### src/rtl/sqrt_pkg.sv
// ============================================================================
//  Module   : sqrt_pkg
//  Purpose  : Shared state encoding, default widths and width helper for the
//             shared square-root sequencer.
//  Revision : 1.0 - initial release
// ============================================================================
`default_nettype none

package sqrt_pkg;

    localparam int c_default_size      = 108;
    localparam int c_default_half_size = 54;

    typedef enum logic [1:0] {
        IDLE   = 2'd0,
        SETTLE = 2'd1,
        RESP   = 2'd2
    } state_t;

    // Index/counter widths never collapse to zero bits, even for n <= 2.
    function automatic int clog2_min1(input int n);
        return (n <= 2) ? 1 : $clog2(n);
    endfunction

endpackage : sqrt_pkg

`default_nettype wire

### src/rtl/sqrt_rr_arbiter.sv
// ============================================================================
//  Module   : sqrt_rr_arbiter
//  Purpose  : Combinational round-robin pick, searching upward from rr_ptr.
//  Revision : 1.0 - initial release
// ============================================================================
`default_nettype none

module sqrt_rr_arbiter #(
    parameter int NREQ = 4,
    parameter int PW   = 2
) (
    input  logic [NREQ-1:0] req,
    input  logic [PW-1:0]   rr_ptr,
    output logic [NREQ-1:0] grant,
    output logic [PW-1:0]   grant_idx,
    output logic            any_req
);

    logic [PW:0] w_sum;
    logic [PW-1:0] w_idx;

    // The extra bit in w_sum lets the wrap work for non-power-of-two NREQ.
    always_comb begin
        any_req   = 1'b0;
        grant_idx = '0;
        w_sum     = '0;
        w_idx     = '0;
        for (int i = 0; i < NREQ; i++) begin
            w_sum = {1'b0, rr_ptr} + (PW+1)'(i);
            if (w_sum >= (PW+1)'(NREQ))
                w_sum = w_sum - (PW+1)'(NREQ);
            w_idx = w_sum[PW-1:0];
            if (!any_req && req[w_idx]) begin
                any_req   = 1'b1;
                grant_idx = w_idx;
            end
        end
    end

    always_comb begin
        grant = '0;
        if (any_req)
            grant[grant_idx] = 1'b1;
    end

endmodule : sqrt_rr_arbiter

`default_nettype wire

### src/rtl/sqrt_share_ctrl.sv
// ============================================================================
//  Module   : sqrt_share_ctrl
//  Purpose  : Shares one external combinational square-root array among NREQ
//             requesters with round-robin arbitration and a settle window.
//  Revision : 1.0 - initial release
// ============================================================================
`default_nettype none

module sqrt_share_ctrl
    import sqrt_pkg::*;
#(
    parameter int SIZE          = c_default_size,
    parameter int HALF_SIZE     = c_default_half_size,
    parameter int NREQ          = 4,
    parameter int SETTLE_CYCLES = 3
) (
    input  logic                 clk,
    input  logic                 rst_n,
    input  logic [NREQ-1:0]      req_valid,
    output logic [NREQ-1:0]      req_ready,
    input  logic [NREQ*SIZE-1:0] req_data,
    output logic [NREQ-1:0]      rsp_valid,
    input  logic [NREQ-1:0]      rsp_ready,
    output logic [HALF_SIZE-1:0] rsp_data,
    output logic                 busy,
    output logic [SIZE-1:0]      core_p,
    input  logic [HALF_SIZE-1:0] core_u
);

    localparam int PW = clog2_min1(NREQ);
    localparam int CW = clog2_min1(SETTLE_CYCLES) + 1;

    localparam logic [CW-1:0] c_cnt_load = CW'(SETTLE_CYCLES - 1);
    localparam logic [PW-1:0] c_last_idx = PW'(NREQ - 1);

    if ((SIZE % 2) != 0) begin : g_chk_size
        $error("sqrt_share_ctrl: SIZE must be even");
    end
    if (HALF_SIZE != SIZE / 2) begin : g_chk_half
        $error("sqrt_share_ctrl: HALF_SIZE must equal SIZE/2");
    end
    if (NREQ < 2) begin : g_chk_nreq
        $error("sqrt_share_ctrl: NREQ must be at least 2");
    end
    if (SETTLE_CYCLES < 1) begin : g_chk_settle
        $error("sqrt_share_ctrl: SETTLE_CYCLES must be at least 1");
    end

    state_t                r_state;
    logic [SIZE-1:0]       r_op;
    logic [HALF_SIZE-1:0]  r_res;
    logic [PW-1:0]         r_owner;
    logic [PW-1:0]         r_rr_ptr;
    logic [CW-1:0]         r_cnt;

    logic [NREQ-1:0]       w_grant_oh;
    logic [PW-1:0]         w_grant_idx;
    logic                  w_any;
    logic [SIZE-1:0]       w_sel_data;
    logic                  w_owner_ready;

    sqrt_rr_arbiter #(
        .NREQ (NREQ),
        .PW   (PW)
    ) u_arb (
        .req       (req_valid),
        .rr_ptr    (r_rr_ptr),
        .grant     (w_grant_oh),
        .grant_idx (w_grant_idx),
        .any_req   (w_any)
    );

    assign w_sel_data    = req_data[w_grant_idx*SIZE +: SIZE];
    assign w_owner_ready = rsp_ready[r_owner];

    assign req_ready = (r_state == IDLE) ? w_grant_oh : '0;
    assign busy      = (r_state != IDLE);
    assign core_p    = r_op;
    assign rsp_data  = r_res;

    always_comb begin
        rsp_valid = '0;
        if (r_state == RESP)
            rsp_valid[r_owner] = 1'b1;
    end

    // r_op only loads on the IDLE handshake so the array input cannot move
    // while its output is still settling or waiting to be accepted.
    always_ff @(posedge clk or negedge rst_n) begin
        if (!rst_n) begin
            r_state  <= IDLE;
            r_op     <= '0;
            r_res    <= '0;
            r_owner  <= '0;
            r_rr_ptr <= '0;
            r_cnt    <= '0;
        end else begin
            case (r_state)
                IDLE: begin
                    if (w_any) begin
                        r_op    <= w_sel_data;
                        r_owner <= w_grant_idx;
                        r_cnt   <= c_cnt_load;
                        r_state <= SETTLE;
                    end
                end
                SETTLE: begin
                    if (r_cnt != '0) begin
                        r_cnt <= r_cnt - 1'b1;
                    end else begin
                        r_res   <= core_u;
                        r_state <= RESP;
                    end
                end
                RESP: begin
                    if (w_owner_ready) begin
                        r_rr_ptr <= (r_owner == c_last_idx) ? '0 : r_owner + 1'b1;
                        r_state  <= IDLE;
                    end
                end
                default: r_state <= IDLE;
            endcase
        end
    end

endmodule : sqrt_share_ctrl

`default_nettype wire

### config.mk
export PLATFORM = ihp-sg13g2
export DESIGN_NAME = sqrt_share_ctrl
export DESIGN_NICKNAME = d
export VERILOG_FILES = /design/src/rtl/sqrt_pkg.sv /design/src/rtl/sqrt_rr_arbiter.sv /design/src/rtl/sqrt_share_ctrl.sv
export SDC_FILE = /design/constraint.sdc
export NUM_CORES = 1
export LEC_CHECK = 0
export ABC_AREA = 1
export BUFFER_PORTS_ARGS = -buffer_cell sg13g2_buf_1
export CORE_MARGIN = 22
export CORE_UTILIZATION = 40
export CTS_CLUSTER_DIAMETER = 80
export DETAILED_ROUTE_END_ITERATION = 6
export GPL_ROUTABILITY_DRIVEN = 0
export GPL_TIMING_DRIVEN = 0
export PLACE_DENSITY = 0.72
export SLEW_MARGIN = 20
export SYNTH_ARGS = -nofsm -noshare
export SYNTH_HDL_FRONTEND = slang
export SYNTH_SLANG_ARGS = --single-unit
### constraint.sdc
create_clock -name clk -period 3.3 [get_ports clk]
set_input_delay 0.66 -clock clk [delete_from_list [all_inputs] [get_ports clk]]
set_output_delay 0.66 -clock clk [all_outputs]
set_load 0.05 [all_outputs]
======== Yosys cells after proc, flatten, opt, wreduce, memory -nomap -nowiden ========
Cells that the tools add are included.
cells by class
  add/subtract/negate cells ............... 9
  multipliers ............................. 1
  $lt $le $gt $ge ......................... 12
  eq/ne operators ......................... 7
  shift-type cells ........................ 1
  muxes and demuxes ....................... 37
  bitwise operators ....................... 1
  reduce and logical (&&, ||, !) cells .... 17
operator list
  kind                   count
  $shiftx A432 B10 Y108  1
  $mux W2                12
  $lt A2 B3 Y1 const B   6
  $mux W4                3
  $mux W1                11
  $bmux W1 S2            5
  $ge A3 B3 Y1 const B   3
  $sub A2 B1 Y2 const B  4
  $mul A2 B5 Y7 const B  1
  $add A2 B2 Y3 const B  2
  $mux W3                2
  $ne A2 B2 Y1 const B   3
  $pmux W2 S3            1
  $pmux W3 S2            1
  $reduce_and A2 Y1      3
  $reduce_and A3 Y1      2
  $logic_and A1 B1 Y1    5
  $demux W1 S2           2
  $eq A2 B2 Y1 const B   2
  $ge A2 B1 Y1 const B   2
  $reduce_bool A2 Y1     2
  $add A2 B1 Y3 const B  1
  $ge A2 B3 Y1 const B   1
  $logic_not A1 Y1       3
  other kinds (7)        7
word-level totals
  register bits after elaboration ......... 171
  word-level logic and storage cells ...... 91

======== Longest topological paths before layout ========
Gate-level depths: netlist of run 1.
  word-level depth ........................ 20
  gate-level depth with buffers ........... 18
  depth with buffers taken out ............ 14

======== Cells and area by module ========
From an unflattened synthesis of run 1, not the netlist that was laid out.
second synthesis, totals
  cells, all modules ...................... 1296
  area total of the unflattened synthesis .. 19406.6 um2
by module, submodules not included
  module           instances  cells an instance  area an instance (um2)  sequential area each (um2)
  sqrt_share_ctrl  1          1240               18896.7                 8377.1
  sqrt_rr_arbiter  1          56                 509.8                   0.0

======== Least setup slack after synthesis of run 1 ========
No wires, ideal clock.
  path kind ............................... input -> output
  from .................................... input req_valid[1]
  to ...................................... output req_ready[1]
  data arrival time ....................... 1.928 ns
  required time ........................... 2.640 ns
  slack ................................... 0.712 ns
  stages on the path ...................... 9
  path buffers ............................ 3
  cells stage by stage .................... nand2_1 -> a21oi_1 -> inv_1 -> o21ai_1 -> nand3_1 -> buf_8 -> buf_8 -> buf_2 -> nor3_1
on the way
  word-level cells in the longest chain between the ends .. 18
  elaborated cells on any way between the ends .. 29
  classes of those cells .................. 2 x order compare; 20 x mux; 7 x reduce/logical
ends and longest elaborated chain
  what                                                                       line                   text
  start: declaration                                                         sqrt_share_ctrl.sv:19  input logic [NREQ-1:0] req_valid,
  $bmux W1 S2                                                                sqrt_rr_arbiter.sv:33  if (!any_req && req[w_idx]) begin
  $mux W1 (not written as such)                                              sqrt_rr_arbiter.sv:33
  $mux W1                                                                    sqrt_rr_arbiter.sv:33
  $logic_not A1 Y1                                                           sqrt_rr_arbiter.sv:33
  $logic_and A1 B1 Y1                                                        sqrt_rr_arbiter.sv:33
  $mux W1                                                                    sqrt_rr_arbiter.sv:33
  $logic_not A1 Y1                                                           sqrt_rr_arbiter.sv:33
  $logic_and A1 B1 Y1                                                        sqrt_rr_arbiter.sv:33
  [... 2 more ...]                                                           n/a
  $logic_and A1 B1 Y1                                                        sqrt_rr_arbiter.sv:33
  $mux W2                                                                    sqrt_rr_arbiter.sv:33
  $lt A2 B3 Y1 (not written as such) / $ge A2 B1 Y1 (equally long branches)  sqrt_rr_arbiter.sv:43  grant[grant_idx] = 1'b1;
  $logic_and A1 B1 Y1 (not written as such)                                  sqrt_rr_arbiter.sv:43
  $mux W1 (not written as such)                                              sqrt_rr_arbiter.sv:43
  $demux W1 S2                                                               sqrt_rr_arbiter.sv:43
  $mux W4 (*)                                                                sqrt_rr_arbiter.sv:42  if (any_req)
  $mux W4 (*)                                                                sqrt_share_ctrl.sv:76  assign req_ready = (r_state == IDLE) ? w_grant_oh : '0;
  end: declaration                                                           sqrt_share_ctrl.sv:20  output logic [NREQ-1:0] req_ready,
Every way passes the cells marked *; elsewhere a longest branch is shown, timed or not. The select of a mux whose other input is x is not followed.

======== Worst setup path in the final report of run 1 ========
  from .................................... register r_rr_ptr[0]
  to ...................................... output req_ready[1]
on the way
  word-level cells in the longest chain between the ends .. 20
  elaborated cells on any way between the ends .. 44
  classes of those cells .................. 7 x add/sub; 6 x order compare; 24 x mux; 7 x reduce/logical
ends and longest elaborated chain
  what                                                    line                    text
  start: declaration                                      sqrt_share_ctrl.sv:53   logic [PW-1:0] r_rr_ptr;
  start signal: assignment                                sqrt_share_ctrl.sv:117  r_rr_ptr <= (r_owner == c_last_idx) ? '0 : r_owner + 1'b1;
  branches (longest 18 deep; another with $add A2 B1 Y3)  n/a
  $mux W4 (*)                                             sqrt_rr_arbiter.sv:42
  $mux W4 (*)                                             sqrt_share_ctrl.sv:76
Mark *: on every way between the ends. The select of a mux whose other input is x is not followed.

==> impl_metrics.ini, run 1 <==
[yosys]
synth_cell_types = 25
ys_seq_area_share_pct = 43.04
syn_nets = 1870
synth_top_area_share_pct = 43.04
syn_area_mm2 = 0.01946
yosysMostFrequentCell = nand3_1
synth-warning-count = 1
ys_seq_elements = 171
syn_inst = 1374
synthFlopType = dfrbpq_1
yosys.area.top_type = dfrbpq_1
synth.area.top_cells = dfrbpq_1 43%, nand3_1 15%, nor2b_1 14%
syn_area_per_cell_um2 = 14.17
synthTopCellsByCount = 329 x nand3_1, 293 x nor2b_1, 171 x dfrbpq_1

[outcome]
status = finished, violations left
violations = max-fanout violations

[critical_path]
r2r-end = core_p[19]
critical_path_class = flip-flop to primary output
critPathArrivalTime_ps = 2440
setup.worst_path.end_class = primary output
rr_worst_depth = 23
cp_max_fo = 8
r2r-start = r_rr_ptr[0]
cp-start-kind = flip-flop
required_ps = 2640
r2r_slack_ps = 650

[worst_hold_path]
hp-start = r_cnt[2]
min_to = r_cnt[2]
hold_depth = 1
hp-class = flip-flop to flip-flop

[floorplanning]
core_mm2 = 0.04830
dieArea_mm2 = 0.07001
tap_cells = 0
fp.dieW_um = 264.6
placementRows = 58
die-height_um = 264.6
initial_core_util_pct = 40.30
io_pins = 667

[layout]
nNetsFinal = 2722
n_fill_cell = 2772
insertedDiodeCount = 0
drive_above_1_share_pct = 6.398
area_growth_pct = 38.26

[cts]
cts_tree = built
holdBufCountCts = 0
numClockSinks = 171
cts_root_buf = buf_8
insertion_delay_ps = 380
cts_buffer_depth = 3
path_clk_slew_ps = 30
ctsHtreeMaxLevel = 5
cts_made_buffers = 49

[detailed_routing]
drc_errors = 0
antenna_left = 0
drt-total-wl_um = 79980
firstDrtPassIters = 5
via_count = 13092
wire_per_inst_um = 35.78
via_per_inst = 5.858
drt_iter0_markers = 786

[timing]
timing.final.crit_share_pct = 94.04
max_freq_mhz = 322.2
hold_viol = 0
layout_setup_ws_ps = 196.6
finalSetupTns_ps = 0
timing.final.max_slew_violations = 0
relSlewSlack_pct = 83.93
period_needed_ps = 3103
tightest_slew_ps = 402.9
clock-skew-final_ps = 19.75
drv_fanout = 1
setup_viol = 0

[run]
max_cap_violations = 0

[grt]
grt-ovfl-total = 0
antenna_found_initial = 0
grt_pass1_wl_um = 112100
grtUsageTotal_pct = 14.70
grt_max_degree = 17
grt_pass1_vias = 13568

[placed_design]
dp_hpwl_um = 68820
dp_slack_ps = -141.9
io_buffers = 666
==> metrics by stage <==
step / utilization (%) / instance area (um^2) / hold slack, ps / cells
global route: 55.71 / 26910 / 318.1 / 2235
floorplan: - / 19460 / 255.8 / 1374
CTS: 55.59 / 26850 / 301.9 / 2233
detailed placement: 52.29 / 25260 / 276.5 / 2172
finish: 55.71 / 26910 / 301.1 / 2235
global placement: 50.30 / 24300 / 266.0 / 2040
==> cell usage in the layout, fill, tap and decap left out, types with 2 or more instances in the layout <==
cell type	n
a21o_1	2
nand2_1	144
nor2_2	4
o21ai_1	9
mux2_1	54
buf_2	58
buf_1	822
nor2_1	124
nand2b_1	71
nand3_1	329
a21oi_1	38
buf_8	48
inv_1	24
nor2b_1	293
nor3_1	5
buf_4	11
nand2_2	4
dfrbpq_1	171
buf_16	16
==> repair_timing <==
action                     in CTS  in global routing
pin swaps                       1                  1
setup buffers                   1                  2
setup endpoints to repair       4                  4
gates resized for setup        12                 10
==> flip-flops by register name, summed over array words and instances, names as in the netlist <==
name / flops
core_p: 108
rsp_data: 54
r_cnt: 3
r_owner: 2
r_rr_ptr: 2
r_state: 2
==> worst max path at each step <==
stage,slack [ps],start,cells past startpoint,end
4_1_cts,40,r_rr_ptr[0],20,req_ready[3]
3_3_place_gp,-1790,rst_n,1,core_p[71]
2_1_floorplan,710,req_valid[1],9,req_ready[1]
3_5_place_dp,-140,req_valid[3],17,req_ready[3]
6_report,200,r_rr_ptr[0],18,req_ready[1]
5_1_grt,-9,r_rr_ptr[0],17,req_ready[1]
==> layout make-up <==
cell class / instances / area [um^2] / share of cell area [%]
Sequential cell: 171 / 8377 / 31.13
Timing Repair Buffer: 801 / 5877 / 21.84
Inverter: 14 / 81.65 / 0.3034
Clock inverter: 11 / 59.88 / 0.2225
Multi-Input combinational cell: 1084 / 9883 / 36.72
Clock buffer: 49 / 1504 / 5.589
Buffer: 105 / 1129 / 4.194
==> metal layers <==
layer | vias to the layer above | routed length (um) | global-route usage, % | share of wire, %
Metal5 | - | 193 | 0.08424 | 0.24
Metal4 | 21 | 3536 | 0.7494 | 4.4
Metal3 | 525 | 40020 | 25.79 | 50
Metal2 | 6162 | 36230 | 32.92 | 45
Metal1 | 6384 | - | - | -
==> worst max-delay path, cell delays in order, from the launching register on <==
cell	delay, ps
dfrbpq_1	190
buf_8	80
buf_2	130
inv_4	40
buf_2	120
nand2_2	50
nand2_2	60
inv_1	40
nand2_1	80
nand3_1	70
nand3_1	90
buf_4	100
buf_8	80
buf_2	170
buf_8	120
buf_1	190
buf_2	150
nor3_1	120
buf_4	170
==> logic make-up (layout without fill, tap and decap cells) <==
family	count (synthesis)	in the layout	synth area share, %
AO/OA/AOI/OAI	51	51	2.423
XOR/XNOR	2	2	0.1491
buffers and inverters	119	980	6.217
flip-flops	171	171	43.04
multiplexers	54	54	5.034
AND/OR/NAND/NOR	977	977	43.14
Power of run 1 is not shown: default switching activity piles up to over one toggle a cycle in this logic, so the estimate is an artifact.
==> run 2: changes to the inputs <==
--- a/config.mk
+++ b/config.mk
@@ -8,12 +8,12 @@
 export ABC_AREA = 1
 export BUFFER_PORTS_ARGS = -buffer_cell sg13g2_buf_1
 export CORE_MARGIN = 22
-export CORE_UTILIZATION = 40
+export CORE_UTILIZATION = 51
 export CTS_CLUSTER_DIAMETER = 80
 export DETAILED_ROUTE_END_ITERATION = 6
 export GPL_ROUTABILITY_DRIVEN = 0
 export GPL_TIMING_DRIVEN = 0
-export PLACE_DENSITY = 0.72
+export PLACE_DENSITY = 0.89
 export SLEW_MARGIN = 20
 export SYNTH_ARGS = -nofsm -noshare
 export SYNTH_HDL_FRONTEND = slang
==> run 2 against run 1 <==
Effect of this change: the flow still finishes with violations (max-fanout violations); count of clock-buffer cells in the layout unchanged; sequential share of layout area up 0.061 points; via count increased by 5.6%; global-route usage rose by 3.6 points.
==> impl_metrics.ini, run 2 (same netlist as run 1, synthesis figures left out) <==
[placed_design]
dp_hpwl_um = 68080
io_buffers = 666
dp_slack_ps = -88.48
placed_cells = 2171
placedInstanceArea_mm2 = 0.02525

[detailed_routing]
antenna_left = 0
via_per_inst = 6.197
firstDrtPassIters = 5
dr_wl_metal4_um = 6837
wl_metal2_um = 36500
drt-total-wl_um = 81610
drt_iter0_markers = 1005
wire_per_inst_um = 36.56
via_count = 13831
dr_wl_metal3_um = 37970
drc_errors = 0

[timing]
timing.final.max_slew_violations = 0
clock-skew-final_ps = 9.452
layout_setup_ws_ps = 178.8
relSlewSlack_pct = 84.48
tightest_slew_ps = 389.1
drv_fanout = 1
max_freq_mhz = 320.4
timing.final.crit_share_pct = 94.58
hold_viol = 0
rsz0062_at_grt = no
fin_hold_ws_ps = 288.4
setup_viol = 0
period_needed_ps = 3121

[critical_path]
path_common_cell = buf_2
cp_max_fo = 8
setup.worst_path.end_class = primary output
slowest_stage = dfrbpq_1
critPathArrivalTime_ps = 2460
required_ps = 2640
critical_path_class = flip-flop to primary output
cp-start-kind = flip-flop
cpPeakStageDelay_ps = 190
crit_chain = buf_8 > buf_2 > inv_4 > buf_2 > nand2_2 > nand2_2 > inv_1 > nand2_1 > nand3_1 > nand3_1 > buf_8 > buf_2 > buf_8 > buf_2 > buf_1 > nor3_1 > buf_2
startpoint = r_rr_ptr[0]
r2r-start = r_rr_ptr[0]

[cts]
numClockSinks = 171
path_clk_slew_ps = 30
cts_made_buffers = 49
cts_root_buf = buf_8
cts_buffer_depth = 3
insertion_delay_ps = 370
cts_tree = built
ctsHtreeMaxLevel = 5
holdBufCountCts = 0

[floorplanning]
dieArea_mm2 = 0.05729
fp.dieW_um = 239.4
tap_cells = 0
core_mm2 = 0.03757
initial_core_util_pct = 51.81
placementRows = 51
io_pins = 667
die-height_um = 239.4

[layout]
n_fill_cell = 1783
register_area_mm2 = 0.008377
area_growth_pct = 37.98
drive_above_1_share_pct = 6.138
final_area_mm2 = 0.02686
fin_cells = 2232
final_cell_mix = 824 x buf_1, 329 x nand3_1, 293 x nor2b_1, 171 x dfrbpq_1, 144 x nand2_1
nNetsFinal = 2719
largest_reg_flops = 108
mostFrequentLayoutCell = buf_1
multiInputGateArea_mm2 = 0.009878
insertedDiodeCount = 0

[grt]
grt_pass1_wl_um = 115000
grt_pass1_vias = 13438
antenna_found_initial = 0
grt-ovfl-total = 0
grtUsageTotal_pct = 18.34
grt_max_degree = 17

[worst_hold_path]
hp-class = flip-flop to flip-flop
hp-start = r_cnt[2]

[outcome]
status = finished, violations left
violations = max-fanout violations

[run]
max_cap_violations = 0
==> run 2: cell count changes in the layout (fill, tap and decap cells not counted), sizes merged <==
cell and change:
buf -3
==> run 2: worst paths after layout <==
| kind | cells past startpoint | endpoint | slack (ps) |
|---|---|---|---|
| max reg2reg | 23 | core_p[67] | 640 |
| min in group asynchronous | 3 | core_p[98] | 880 |
| min reg2reg | 1 | r_cnt[2] | 290 |
| max in group asynchronous | 5 | core_p[105] | 1800 |
| max | 17 | req_ready[1] | 180 |
| min | 1 | r_cnt[2] | 290 |
==> run 2: critical path, delay by kind of cell (launching register included) <==
kind	cells	cell delay [ps]
DFF	1	190
and+or+nand+nor	6	600
buffers and inverters	11	1310
==> run 2: metrics by stage <==
step | util [%] | TNS (ps)
global placement | 64.68 | -266280
global route | 71.49 | 0
detailed placement | 67.21 | -162.3
CTS | 71.42 | 0
floorplan | - | 0
finish | 71.49 | 0
==> run 2: layer usage <==
metal | track usage (%) | part of all wire [%]
Metal5 | 0.07809 | 0.37
Metal2 | 43.17 | 45
Metal3 | 30.00 | 47
Metal4 | 1.641 | 8.4
==> run 2: what timing repair did <==
item / CTS / global route
pin swaps: 1 / 0
endpoints found under the setup margin: 4 / 4
endpoints found under the hold margin: 0 / 0
resized for setup: 7 / 8
setup buffers: 1 / 0
==> run 2: layout make-up <==
| type | count | area share (%) |
|---|---|---|
| Buffer | 105 | 4.202 |
| Clock buffer | 49 | 5.600 |
| Clock inverter | 11 | 0.2229 |
| Inverter | 14 | 0.3040 |
| Multi-Input combinational cell | 1084 | 36.78 |
| Sequential cell | 171 | 31.19 |
| Timing Repair Buffer | 798 | 21.71 |
Power of run 2 is left out for the same reason.
==> run 3: changes to the inputs <==
--- a/config.mk
+++ b/config.mk
@@ -13,7 +13,7 @@
 export DETAILED_ROUTE_END_ITERATION = 6
 export GPL_ROUTABILITY_DRIVEN = 0
 export GPL_TIMING_DRIVEN = 0
-export PLACE_DENSITY = 0.89
+export PLACE_DENSITY = 0.93
 export SLEW_MARGIN = 20
 export SYNTH_ARGS = -nofsm -noshare
 export SYNTH_HDL_FRONTEND = slang
==> run 3 against run 2 <==
Effect of this change: global-route usage is 0.55 points higher; clock skew up 3.5 ps; largest cell class unchanged; final cell count is essentially flat; hold slack got worse by 2.8 ps; the run still ends with max-fanout violations unresolved; maximum frequency is essentially flat; via count up 2.8%; critical endpoint is now req_ready[3].
==> impl_metrics.ini, run 3 (same netlist as run 1, synthesis figures left out) <==
[timing]
tightest_slew_ps = 420.8
timing.final.crit_share_pct = 94.64
drv_fanout = 1
clock-skew-final_ps = 12.92
hold_viol = 0
period_needed_ps = 3123
timing.final.max_slew_violations = 0
max_freq_mhz = 320.2
rsz0062_at_grt = no
relSlewSlack_pct = 83.22
setup_viol = 0

[grt]
grt_pass1_vias = 13595
grtUsageTotal_pct = 18.89
grt_pass1_wl_um = 117900
grt_max_degree = 17
antenna_found_initial = 0
grt-ovfl-total = 0

[cts]
cts_root_buf = buf_8
holdBufCountCts = 0
path_clk_slew_ps = 30
cts_buffer_depth = 3
ctsHtreeMaxLevel = 5
insertion_delay_ps = 370
cts_tree = built
numClockSinks = 171
cts_made_buffers = 49

[layout]
nNetsFinal = 2720
mostFrequentLayoutCell = buf_1
insertedDiodeCount = 0
area_growth_pct = 38.16
largest_reg_flops = 108
drive_above_1_share_pct = 6.314
final_cell_mix = 822 x buf_1, 329 x nand3_1, 293 x nor2b_1, 171 x dfrbpq_1, 144 x nand2_1
final_util_pct = 71.58
final_area_mm2 = 0.02689

[placed_design]
placedInstanceArea_mm2 = 0.02524
dp_hpwl_um = 69400
io_buffers = 666

[critical_path]
crit_chain = buf_8 > buf_2 > inv_4 > buf_2 > nand2_2 > nand2_2 > nor2_1 > nand4_1 > nand2_1 > nor2b_1 > buf_2 > buf_8 > buf_2 > buf_2 > buf_1 > nor3_1 > buf_4
cp-start-kind = flip-flop
r2r-start = r_rr_ptr[0]
cp_max_fo = 8
rr_worst_depth = 23
setup.worst_path.end_class = primary output
startpoint = r_rr_ptr[0]
r2r-end = core_p[30]
path_common_cell = buf_2
r2r_slack_ps = 640
required_ps = 2640
cpPeakStageDelay_ps = 190
critPathArrivalTime_ps = 2460
slowest_stage = dfrbpq_1
critical_path_class = flip-flop to primary output

[outcome]
status = finished, violations left
violations = max-fanout violations

[floorplanning]
initial_core_util_pct = 51.81
die-height_um = 239.4
placementRows = 51
dieArea_mm2 = 0.05729
tap_cells = 0
fp.dieW_um = 239.4
io_pins = 667
core_mm2 = 0.03757

[detailed_routing]
drt_iter0_markers = 1462
firstDrtPassIters = 5
wire_per_inst_um = 37.77
via_count = 14225
drt-total-wl_um = 84340
antenna_left = 0
drc_errors = 0
via_per_inst = 6.370

[worst_hold_path]
hold_depth = 1
hp-class = flip-flop to flip-flop
min_to = r_cnt[2]
hp-start = r_cnt[2]

[run]
max_cap_violations = 0
-- run 3: routing by layer --
layer	share of wire (%)	vias to the layer above	wire length [um]	global-route usage, %
Metal1	-	6374	-	-
Metal2	45	6679	37990	45.53
Metal3	45	1110	37590	29.93
Metal4	9.3	62	7867	1.694
Metal5	1.1	-	886	0.2162
-- run 3: layout make-up --
cell class	instances	area, um^2
clock inverter	11	59.88
buffer	105	1129
multi-input combinational	1084	9883
sequential	171	8377
inverter	14	81.65
fill	1756	10680
clock buffer	49	1504
timing repair buffer	799	5859
-- run 3: repair_timing --
item                                    in CTS  in global routing
setup buffers                                1                  0
endpoints found under the setup margin       4                  4
resized for setup                           12                 10
hold endpoints to repair                     0                  0
pin swaps                                    1                  1
-- run 3: worst max path at each step --
| stage | endpoint | depth (start not counted) |
|---|---|---|
| floorplan | req_ready[1] | 9 |
| global placement | core_p[59] | 1 |
| detailed placement | req_ready[3] | 15 |
| CTS | req_ready[0] | 15 |
| global route | req_ready[3] | 17 |
| finish | req_ready[3] | 17 |
-- run 3: worst max-delay path, delay by kind of cell, from the launching register on --
kind,cells,cell delay [ps]
flops,1,190
buf+inv,10,1260
simple gates,7,650
-- run 3: per-stage QoR --
stage | hold slack [ps] | setup slack, ps | TNS (ps) | cells
finish | 285.6 | 177.0 | 0 | 2233
global route | 293.0 | 0.8891 | 0 | 2233
CTS | 286.7 | 7.552 | 0 | 2231
detailed placement | 274.1 | -132.7 | -242.2 | 2170
global placement | 266.0 | -1633 | -265550 | 2040
floorplan | 255.8 | 712.0 | 0 | 1374
Power of run 3 is left out for the same reason.
